### config.mk
export PLATFORM = ihp-sg13g2
export DESIGN_NAME = apb_master_port
export DESIGN_NICKNAME = d
export VERILOG_FILES = /design/src/rtl/apb_master_port.sv
export SDC_FILE = /design/constraint.sdc
export NUM_CORES = 1
export LEC_CHECK = 0
export BUFFER_PORTS_ARGS = -buffer_cell sg13g2_buf_2
export CAP_MARGIN = 15
export CORE_MARGIN = 20
export CORE_UTILIZATION = 50
export DETAILED_ROUTE_END_ITERATION = 8
export MAX_ROUTING_LAYER = Metal4
export PLACE_DENSITY = 0.81
export SLEW_MARGIN = 20
export SYNTH_ARGS = -nofsm -noshare
export SYNTH_HDL_FRONTEND = slang
export SYNTH_SLANG_ARGS = --single-unit
### constraint.sdc
create_clock -name clk -period 2.9 [get_ports clk]
set_clock_uncertainty 0.2 [all_clocks]
set_input_delay 0.87 -clock clk [delete_from_list [all_inputs] [get_ports clk]]
set_output_delay 0.87 -clock clk [all_outputs]
set_load 0.01 [all_outputs]
### src/rtl/apb_master_port.sv
// APB3 requester: one command at a time, SETUP/ACCESS sequencing.
// Optional ACCESS timeout abort under APB_MASTER_TIMEOUT_EN.
module apb_master_port #(
  parameter int TP             = 1,
  parameter int AWIDTH         = 32,
  parameter int DWIDTH         = 32,
  parameter int TIMEOUT_CYCLES = 256
) (
  input  logic              clk,
  input  logic              rst,
  input  logic              cmd_valid,
  output logic              cmd_ready,
  input  logic              cmd_write,
  input  logic [AWIDTH-1:0] cmd_addr,
  input  logic [DWIDTH-1:0] cmd_wdata,
  output logic              rsp_valid,
  input  logic              rsp_ready,
  output logic [DWIDTH-1:0] rsp_rdata,
  output logic              rsp_err,
`ifdef APB_MASTER_TIMEOUT_EN
  output logic              rsp_timeout,
`endif
  output logic              psel,
  output logic              penable,
  output logic              pwrite,
  output logic [AWIDTH-1:0] paddr,
  output logic [DWIDTH-1:0] pwdata,
  input  logic [DWIDTH-1:0] prdata,
  input  logic              pready,
  input  logic              pslverr
);

  localparam logic [1:0] S_IDLE   = 2'd0;
  localparam logic [1:0] S_SETUP  = 2'd1;
  localparam logic [1:0] S_ACCESS = 2'd2;
  localparam logic [1:0] S_RESP   = 2'd3;

  // TP is kept for drop-in compatibility; RTL models no delays.
  if (TP < 0) begin : g_tp_unused
  end
  if (TIMEOUT_CYCLES < 1) begin : g_to_unused
  end

  logic [1:0] state;

`ifdef APB_MASTER_TIMEOUT_EN
  localparam int CW = $clog2(TIMEOUT_CYCLES + 1);
  localparam logic [CW-1:0] TO_LAST = CW'(TIMEOUT_CYCLES - 1);
  logic [CW-1:0] to_cnt;
`endif

  // Commands are only taken while idle.
  always_comb begin
    cmd_ready = (state == S_IDLE);
  end

  // Transfer sequencer and response holding registers.
  always_ff @(posedge clk) begin
    if (rst) begin
      state     <= S_IDLE;
      psel      <= 1'b0;
      penable   <= 1'b0;
      pwrite    <= 1'b0;
      paddr     <= '0;
      pwdata    <= '0;
      rsp_valid <= 1'b0;
      rsp_err   <= 1'b0;
      rsp_rdata <= '0;
`ifdef APB_MASTER_TIMEOUT_EN
      rsp_timeout <= 1'b0;
      to_cnt      <= '0;
`endif
    end else begin
      unique case (state)
        S_IDLE: begin
          if (cmd_valid) begin
            pwrite  <= cmd_write;
            paddr   <= cmd_addr;
            pwdata  <= cmd_wdata;
            psel    <= 1'b1;
            penable <= 1'b0;
            state   <= S_SETUP;
          end
        end
        S_SETUP: begin
          penable <= 1'b1;
          state   <= S_ACCESS;
`ifdef APB_MASTER_TIMEOUT_EN
          to_cnt  <= '0;
`endif
        end
        S_ACCESS: begin
          if (pready) begin
            rsp_rdata <= pwrite ? '0 : prdata;
            rsp_err   <= pslverr;
            psel      <= 1'b0;
            penable   <= 1'b0;
            rsp_valid <= 1'b1;
            state     <= S_RESP;
`ifdef APB_MASTER_TIMEOUT_EN
            rsp_timeout <= 1'b0;
`endif
          end
`ifdef APB_MASTER_TIMEOUT_EN
          else if (to_cnt == TO_LAST) begin
            rsp_rdata   <= '0;
            rsp_err     <= 1'b1;
            rsp_timeout <= 1'b1;
            psel        <= 1'b0;
            penable     <= 1'b0;
            rsp_valid   <= 1'b1;
            state       <= S_RESP;
          end else begin
            to_cnt <= to_cnt + CW'(1);
          end
`endif
        end
        S_RESP: begin
          if (rsp_ready) begin
            rsp_valid <= 1'b0;
            state     <= S_IDLE;
          end
        end
        default: state <= S_IDLE;
      endcase
    end
  end

endmodule

==> results.tsv, run 1 <==
stage	metric	value	unit
power	Gate power share	0.124	
sta	RSZ-0062 raised after global routing	false	
route	post-route ant nets	0	
synthesis	area leader, netlist	dfrbpq_1	
floorplan	die area	0.0313	mm^2
route	Metal3 wire len	8880	um
finish	# fillers	875	
route	DRC viols	0	
power	peak supply drop	0.00293	V
route	highest metal used	Metal4	
grt	GRT Util Overall	0.119	
power	clock share of power	0.238	
grt	GRT Residual Overflow	0	
setup_path	crit start category	flop	
clock_tree	CTS Buf Count	17	
clock_tree	CTS tree	built	
power	Int Pwr	2690	uW
setup_path	crit path buf inv count	1	
sta	Slew @ Worst Pin	232	ps
sta	Final Hold Vio Count	0	
sta	fin crit share	0.652	
clock_tree	setup repair bufs after CTS	0	
sta	Rel. slew slack	0.907	
min_path	worst min-delay path class	flop to flop	
route	Metal2 WL	10900	um
route	Metal4 routed WL	118	um
place	placed instance area	0.0117	mm^2
floorplan	Initial Utilization	0.519	
sta	Max Clock Freq	0.529	GHz
power	NetSw	552	uW
grt	initial antenna violation count	0	
power	PD cells	266	mW/mm^2
setup_path	arrival time worst endpoint	820	ps
synthesis	register area share after synthesis	0.539	
grt	vias in the first global route	4409	
setup_path	worst endpoint required time	1830	ps
route	Pre-antenna DRT Iters	4	
clock_tree	clock sinks	103	
grt	pin count of the biggest net entering global routing	17	
setup_path	endpoint type of the worst setup path	primary output	
sta	Final setup viols	0	
route	vias per cell	4.80	
place	Port Buffer Count	204	
finish	cell area after layout	0.0122	mm^2
synthesis	Post-synth top cells	nor2b_1 (163), dfrbpq_1 (103), mux2_1 (61)	
outcome	failing checks	fanout limit	
synthesis	Synth top area share	0.539	
synthesis	Yosys warnings	1	
synthesis	Yosys reg bits	103	
setup_path	crit path kind	flop to primary output	
finish	multi-input logic area	0.00369	mm^2
sta	max-fanout violation count	1	
synthesis	Mean Syn Cell Area	19.1	um^2
power	Sequential Power Share	0.638	
place	RePlAce Congestion	0.751	
setup_path	Worst Path Max Fanout	7	
finish	area grow syn2layout	30.1	%
clock_tree	CTS root buf	buf_4	
finish	# diodes	0	
sta	Pins Over Slew Limit	0	
finish	NumNets Final	933	
power	Switching Fraction	0.170	
power	Leakage	0.443	uW
sta	Final TNS setup	0	ps
setup_path	CP max-delay cell	dfrbpq_1	
route	final wirelength	19900	um
setup_path	critical path's top delay family	flip-flops	
sta	minimum clock period	1890	ps
clock_tree	H-Tree Depth	4	
floorplan	Die Span X	177	um
floorplan	tap cell count	0	
route	wire length per cell	23.8	um
outcome	status	finished, violations left	
synthesis	area of the mapped netlist	0.00936	mm^2
route	routed vias	4016	
run	Max-Cap Viols	0	
floorplan	IO Count	205	
setup_path	CP max stage delay	240	ps
synthesis	Yosys cell types	22	
floorplan	Die Y	177	um
synthesis	leading cell type by number of instances after synthesis	nor2b_1	
clock_tree	CTS clk-pin slew, worst paths	40	ps
synthesis	most area-consuming cells after synthesis	dfrbpq_1 (54%), nor2b_1 (16%), mux2_1 (12%), a21oi_1 (3.6%), buf_16 (3.4%)	
floorplan	Cell Rows	35	
clock_tree	Post-CTS Resized	0	
setup_path	worst path cell trace	nor2_2 -> buf_2	
clock_tree	Skew-Pair Late Insertion Delay	330	ps
floorplan	Core Area	0.0180	mm^2
synthesis	Post-Syn Instances	490	
route	Starting DRT DRC Count	172	
clock_tree	hold buffer count at cts	0	
grt	first-pass GRT wire length	30100	um
finish	FF/Latch Area	0.00505	mm^2
place	post-DP HPWL	16900	um
clock_tree	Max Root-Sink Buffers	2	
finish	share of layout cells above drive strength 1	0.274	
synthesis	Main synth FF type	dfrbpq_1	
==> layout make-up <==
class | instances | area share
Clock inverter | 9 | 0.00402
Clock buffer | 17 | 0.0322
Timing Repair Buffer | 259 | 0.185
Inverter | 1 | 0.000447
Sequential cell | 103 | 0.414
Multi-Input combinational cell | 345 | 0.303
Tie cell | 103 | 0.0614
==> worst paths after layout <==
| check | depth (start not counted) | from | end | slack [ps] |
|---|---|---|---|---|
| worst min-delay path | 2 | rsp_rdata[20] | rsp_rdata[20] | 100 |
| worst min register to register | 2 | rsp_rdata[20] | rsp_rdata[20] | 100 |
| worst max register to register | 5 | state[1] | pwdata[7] | 1360 |
| worst max-delay path | 2 | state[1] | cmd_ready | 1010 |
==> tightest hold or removal path, stage by stage (launching register included) <==
cell      delay, ps
dfrbpq_1        180
nand2_1          40
a21oi_1          50
==> routing by layer <==
metal / global-route usage / vias up
Metal1: - / 2233
Metal2: 0.216 / 1757
Metal3: 0.136 / 26
Metal4: 0 / 0
Metal5: - / -
==> cell usage in the layout, fill, tap and decap left out <==
master / count
o21ai_1: 1
and3_1: 2
nand2_1: 37
inv_1: 10
nor2b_1: 163
nor3_1: 1
buf_2: 205
dfrbpq_1: 103
or2_1: 2
buf_4: 1
buf_1: 54
nor2_2: 1
mux2_2: 5
buf_8: 16
mux2_1: 61
a21oi_1: 37
nand2b_1: 32
nand3b_1: 1
and2_2: 1
nand3_1: 1
tiehi: 103
==> registers in the layout, indices dropped and copies added, names as in the netlist, 2 cells and up <==
register	cells
paddr	32
pwdata	32
rsp_rdata	32
state	2
==> kinds of logic after synthesis <==
logic type	count (synthesis)	share of synthesized area
AND/OR/NAND/NOR	241	0.228
flip-flops	103	0.539
multiplexers	66	0.129
buffers and inverters	41	0.0667
AO/OA/AOI/OAI	38	0.0368
other	1	0.000775
==> per-stage QoR <==
stage / utilization / std cells / power [uW] / setup slack (ps) / hold slack [ps]
finish: 0.675 / 837 / 3240 / 1010 / 99.3
global placement: 0.651 / 811 / 2480 / 821 / 82.0
floorplan: - / 592 / 2370 / 1210 / 95.9
detailed placement: 0.651 / 811 / 2490 / 781 / 90.0
global route: 0.675 / 837 / 3360 / 939 / 115
CTS: 0.675 / 837 / 3270 / 993 / 101
==> power groups by stage <==
stage	registers [uW]	clock network, uW	logic (uW)
5_1_grt	2070	846	438
2_1_floorplan	2100	0	274
3_5_place_dp	2090	0	403
4_1_cts	2070	795	404
3_3_place_gp	2090	0	393
6_report	2070	771	403
Power figures use the tool's default switching activity.
==> run 2, diff against run 1 <==
clock period = 1.81 ns   (was 2.9 ns; I/O delays follow)
==> run 2 against run 1 <==
Register-to-register slack got worse by 910 ps. Wire length rose by 0.20%. Cell count rose by 0.72%. Non-clock buffer count rose by 6. Clock-buffer cell count did not move. The flow still finishes with violations (fanout limit).
==> results.tsv, run 2 (synthesized netlist as in run 1, its figures left out) <==
stage	metric	value	unit	change
setup_path	Critical Path Stages	2		unchanged
clock_tree	Max Root-Sink Buffers	2		unchanged
clock_tree	CTS root buf	buf_4		
floorplan	die area	0.0313	mm^2	unchanged
sta	Rel. slew slack	0.915		+0.00737
setup_path	R2R Path Start	state[1]		
route	post-route ant nets	0		unchanged
clock_tree	H-Tree Depth	4		unchanged
clock_tree	Skew-Pair Late Insertion Delay	330	ps	about the same
finish	Top Registers	paddr x32, pwdata x32, rsp_rdata x32		
grt	GRT Residual Overflow	0		unchanged
finish	final core utilization	0.681		+0.00563
floorplan	tap cell count	0		unchanged
min_path	worst min-delay path startpoint	rsp_rdata[19]		
sta	Final TNS setup	0	ps	unchanged
route	Starting DRT DRC Count	139		-19%
finish	FF/Latch Area	0.00505	mm^2	unchanged
clock_tree	CTS clk-pin slew, worst paths	40	ps	about the same
place	Placed Instances	817		+0.74%
finish	NumNets Final	939		+0.64%
setup_path	crit path kind	flop to primary output		
setup_path	worst reg-to-reg path cell count	5		unchanged
sta	Max Clock Freq	0.645	GHz	
route	DRC viols	0		unchanged
power	NetSw	887	uW	+61%
place	RePlAce Congestion	0.758		+0.85%
min_path	hold path depth	2		unchanged
grt	pin count of the biggest net entering global routing	17		unchanged
grt	first-pass GRT wire length	30200	um	+0.43%
setup_path	crit path buf inv count	1		unchanged
outcome	failing checks	fanout limit		
sta	minimum clock period	1550	ps	
min_path	worst min-delay path class	flop to flop		
power	peak supply drop	0.00587	V	+100%
place	Port Buffer Count	204		unchanged
sta	Slew @ Worst Pin	214	ps	-18.5 ps
sta	max-fanout violation count	1		unchanged
sta	Final Hold Vio Count	0		unchanged
power	Int Pwr	4320	uW	+61%
finish	multi-input logic area	0.00369	mm^2	unchanged
outcome	status	finished, violations left		
setup_path	worst endpoint required time	1070	ps	-760 ps
route	final wirelength	20000	um	+0.20%
clock_tree	CTS Buf Count	17		unchanged
route	wire length per cell	23.7	um	-0.51%
floorplan	Cell Rows	35		unchanged
setup_path	CP max-delay cell	dfrbpq_1		
setup_path	Worst Path Max Fanout	7		unchanged
clock_tree	Post-CTS Resized	0		unchanged
power	Sequential Power Share	0.636		-0.002
setup_path	crit start category	flop		
setup_path	worst reg2reg setup slack	450	ps	-910 ps
clock_tree	CTS tree	built		
clock_tree	clock sinks	103		unchanged
run	Max-Cap Viols	0		unchanged
floorplan	Initial Utilization	0.519		unchanged
power	Leakage	0.438	uW	-1.1%
route	Pre-antenna DRT Iters	4		unchanged
route	routed vias	4034		+0.45%
sta	RSZ-0062 raised after global routing	false		
clock_tree	setup repair bufs after CTS	0		unchanged
route	vias per cell	4.79		-0.27%
finish	most frequent cells in the layout	buf_2 (211), nor2b_1 (163), dfrbpq_1 (103), tiehi (103), mux2_1 (61)		
power	clock share of power	0.237		about the same
floorplan	Die Span X	177	um	unchanged
finish	area grow syn2layout	31.1	%	
setup_path	endpoint type of the worst setup path	primary output		
sta	fin crit share	0.856		
clock_tree	hold buffer count at cts	0		unchanged
setup_path	CP max stage delay	230	ps	about the same
grt	vias in the first global route	4375		-0.77%
power	Gate power share	0.127		+0.003
finish	# fillers	879		+0.46%
finish	share of layout cells above drive strength 1	0.284		+0.00992
setup_path	Worst R2R End	paddr[9]		
finish	post-route insts no fill	843		+0.72%
grt	GRT Util Overall	0.119		-0.000309
sta	Hold Worst Slack	95.8	ps	-3.52 ps
grt	initial antenna violation count	0		unchanged
finish	commonest non-fill, non-tap cell in the layout	buf_2		
setup_path	critical path's top delay family	flip-flops		
floorplan	Core Area	0.0180	mm^2	unchanged
power	PD cells	424	mW/mm^2	+59%
min_path	Worst Hold Path EP	rsp_rdata[19]		
floorplan	Die Y	177	um	unchanged
finish	# diodes	0		unchanged
sta	Pins Over Slew Limit	0		unchanged
power	Switching Fraction	0.170		about the same
floorplan	IO Count	205		unchanged
sta	Final setup viols	0		unchanged
place	post-DP HPWL	16900	um	about the same
setup_path	worst path cell trace	nor2_2 -> buf_2		
setup_path	arrival time worst endpoint	810	ps	about the same
run 2: cell types whose count changed in the layout (fill, tap and decap cells not counted), sizes merged:
| cell | change |
|---|---|
| buf | +6 |
run 2: power groups by stage:
stage	Sequential [uW]	Clock, uW	Combinational, uW
6_report	3310	1240	661
5_1_grt	3320	1340	717
4_1_cts	3310	1270	662
3_5_place_dp	3350	0	660
3_3_place_gp	3340	0	644
2_1_floorplan	3360	0	440
run 2: per-stage QoR:
step	total power [uW]	instance area, um^2	worst slack [ps]
floorplan	3800	10100	448
global placement	3990	11800	219
detailed placement	4010	11800	206
CTS	5240	12300	250
global route	5380	12300	187
finish	5210	12300	261
run 2: final cells by class:
class	count	share of cell area
Multi-Input combinational cell	345	0.300
Clock buffer	17	0.0319
Sequential cell	103	0.411
Inverter	1	0.000443
Tie cell	103	0.0609
Clock inverter	9	0.00399
Timing Repair Buffer	265	0.192
run 2: worst max-delay path by stage:
stage,slack [ps],start,endpoint
6_report,260,state[1],cmd_ready
5_1_grt,190,state[1],cmd_ready
4_1_cts,250,state[1],cmd_ready
3_5_place_dp,210,cmd_valid,paddr[28]
3_3_place_gp,220,cmd_valid,pwdata[9]
2_1_floorplan,450,rst,paddr[31]
run 2: layer usage:
| layer | part of all wire | track usage | wire length [um] | vias to the layer above |
|---|---|---|---|---|
| Metal1 | - | - | - | 2249 |
| Metal2 | 0.55 | 0.223 | 11000 | 1739 |
| Metal3 | 0.43 | 0.130 | 8630 | 46 |
| Metal4 | 0.015 | 0 | 301 | 0 |
| Metal5 | 0 | - | 0 | - |
run 2: worst min-delay path: cells and delay by family, from the launching register on:
family,cells,cell delay [ps]
compound gates,1,50
simple gates,1,40
flops,1,180
==> run 3, diff against run 2 <==
ABC_AREA = 1   (was default)
CORE_UTILIZATION = 49   (was 50)
GPL_ROUTABILITY_DRIVEN = 0   (was default)
PLACE_DENSITY = 0.82   (was 0.81)
==> run 3 against run 2 <==
The flow still finishes with violations (fanout limit). Clock-buffer cell count unchanged. Via count is 1.2% lower. Synthesized cell count shrank 6.3%. Critical path type unchanged.
==> results.tsv, run 3 <==
stage	metric	value	unit	change
sta	Slew @ Worst Pin	186	ps	-28.0 ps
route	DRC viols	0		unchanged
synthesis	Post-Syn Instances	459		-6.3%
place	post-DP HPWL	16400	um	-2.5%
sta	Final Hold Vio Count	0		unchanged
power	peak supply drop	0.00554	V	-5.7%
setup_path	arrival time worst endpoint	800	ps	about the same
clock_tree	CTS tree	built		
grt	GR Layer Usage Metal2	0.230		+0.00618
finish	NumNets Final	907		-3.4%
min_path	worst min-delay path startpoint	pwdata[2]		
synthesis	Post-synth top cells	dfrbpq_1 (103), a21oi_1 (102), inv_1 (71)		
clock_tree	CTS Buf Count	17		unchanged
floorplan	die area	0.0282	mm^2	-9.7%
grt	vias in the first global route	4199		-4.0%
floorplan	Die Span X	168	um	-5.0%
finish	commonest non-fill, non-tap cell in the layout	buf_2		
sta	Pins Over Slew Limit	0		unchanged
finish	cell area after layout	0.0111	mm^2	-9.7%
floorplan	Cell Rows	33		-5.7%
finish	most frequent cells in the layout	buf_2 (210), dfrbpq_1 (103), tiehi (103), a21oi_1 (102), inv_1 (80)		
floorplan	Initial Utilization	0.504		-0.0150
finish	share of layout cells above drive strength 1	0.287		+0.00379
clock_tree	H-Tree Depth	4		unchanged
synthesis	Mean Syn Cell Area	17.5	um^2	-8.5%
synthesis	register area share after synthesis	0.628		+0.0895
outcome	failing checks	fanout limit		
sta	Final setup viols	0		unchanged
grt	initial antenna violation count	0		unchanged
floorplan	Die Y	168	um	-5.0%
clock_tree	Skew-Pair Late Insertion Delay	330	ps	about the same
sta	fin crit share	0.850		-0.00604
synthesis	most area-consuming cells after synthesis	dfrbpq_1 (63%), a21oi_1 (12%), o21ai_1 (7.6%), inv_1 (4.8%), nor3_1 (3.8%)		
synthesis	Synth top area share	0.628		+0.0895
clock_tree	CTS root buf	buf_4		
clock_tree	Post-CTS Resized	0		unchanged
outcome	status	finished, violations left		
floorplan	tap cell count	0		unchanged
sta	minimum clock period	1540	ps	-10.9 ps
setup_path	R2R Path Start	state[1]		
route	post-route ant nets	0		unchanged
place	dpl ws	187	ps	-18.8 ps
synthesis	Yosys reg bits	103		unchanged
route	final wirelength	19500	um	-2.4%
floorplan	IO Count	205		unchanged
sta	max-fanout violation count	1		unchanged
synthesis	Yosys warnings	1		unchanged
run	Max-Cap Viols	0		unchanged
clock_tree	setup repair bufs after CTS	0		unchanged
clock_tree	CTS clk-pin slew, worst paths	40	ps	about the same
route	wire length per cell	24.0	um	+1.4%
clock_tree	clock sinks	103		unchanged
setup_path	crit start category	flop		
synthesis	area leader, netlist	dfrbpq_1		
route	vias per cell	4.91		+2.7%
grt	GR peak layer	Metal2		
route	Pre-antenna DRT Iters	4		unchanged
setup_path	Worst Path Max Fanout	6		-1
finish	Top Registers	paddr x32, pwdata x32, rsp_rdata x32		
place	placed instance area	0.0106	mm^2	-10%
min_path	worst min-delay path class	flop to flop		
finish	# diodes	0		unchanged
clock_tree	hold buffer count at cts	0		unchanged
route	routed vias	3985		-1.2%
grt	Metal3 Resource Use GR	0.148		+0.0181
grt	GRT Residual Overflow	0		unchanged
sta	Max Clock Freq	0.650	GHz	+0.71%
grt	first-pass GRT wire length	29300	um	-2.8%
sta	Rel. slew slack	0.926		+0.0111
min_path	hold path depth	2		unchanged
setup_path	worst reg-to-reg path cell count	7		+2
sta	Final TNS setup	0	ps	unchanged
synthesis	Main synth FF type	dfrbpq_1		
setup_path	worst reg2reg setup slack	450	ps	about the same
power	PD cells	482	mW/mm^2	+14%
floorplan	Core Area	0.0159	mm^2	-12%
place	Port Buffer Count	204		unchanged
synthesis	Yosys cell types	15		-32%
sta	fin worst setup slack	272	ps	+10.9 ps
synthesis	leading cell type by number of instances after synthesis	dfrbpq_1		
setup_path	endpoint type of the worst setup path	primary output		
grt	Metal4 GRT Util	0.00226		+0.00226
route	Starting DRT DRC Count	151		+8.6%
grt	GRT Util Overall	0.129		+0.00973
setup_path	worst endpoint required time	1070	ps	about the same
finish	area grow syn2layout	38.1	%	
power	Leakage	0.369	uW	-16%
sta	RSZ-0062 raised after global routing	false		
grt	pin count of the biggest net entering global routing	17		unchanged
synthesis	area of the mapped netlist	0.00803	mm^2	-14%
clock_tree	Max Root-Sink Buffers	2		unchanged
sta	Hold Worst Slack	86.4	ps	-9.42 ps
setup_path	crit path kind	flop to primary output		
power	Pwr Total	5350	uW	+2.7%
setup_path	Crit. Startpoint	state[1]		
-- run 3: cell type report --
class | count | area [um^2]
clock buffers | 17 | 392
clock inverters | 9 | 49.0
fillers | 769 | 4840
inverters | 74 | 408
multi-input cells | 245 | 2160
flip-flops and latches | 103 | 5050
tie cells | 103 | 748
repair buffers | 260 | 2290
-- run 3: stage by stage --
stage | instances | utilization
after global routing | 811 | 0.696
after CTS | 811 | 0.696
after floorplan | 561 | -
after global placement | 785 | 0.669
after detailed placement | 785 | 0.669
final | 811 | 0.696
-- run 3: metal layers --
metal	vias to the layer above	part of all wire	wire length, um
Metal1	2183	-	-
Metal3	37	0.45	8820
Metal2	1765	0.54	10500
Metal4	0	0.010	195
Metal5	-	0	0
-- run 3: worst paths after layout --
kind,endpoint
max,cmd_ready
min,pwdata[2]
max reg2reg,paddr[15]
min reg2reg,pwdata[2]
-- run 3: where the power goes --
part | switching [uW] | internal [uW] | total, uW
Clock | 557 | 682 | 1240
Sequential | 75.9 | 3360 | 3440
Combinational | 388 | 283 | 671
-- run 3: cell families (layout without fill, tap and decap cells) --
kind of cell,count (synthesis),count (layout),share of synthesized area
compound gates,169,169,0.191
buf+inv,110,360,0.102
flops,103,103,0.628
other cells,1,103,0.000904
simple gates,76,76,0.0775
-- run 3: worst max-delay path, cell delays in order (launching register included) --
cell and delay (ps):
dfrbpq_1 230, nor2_2 120, buf_2 120
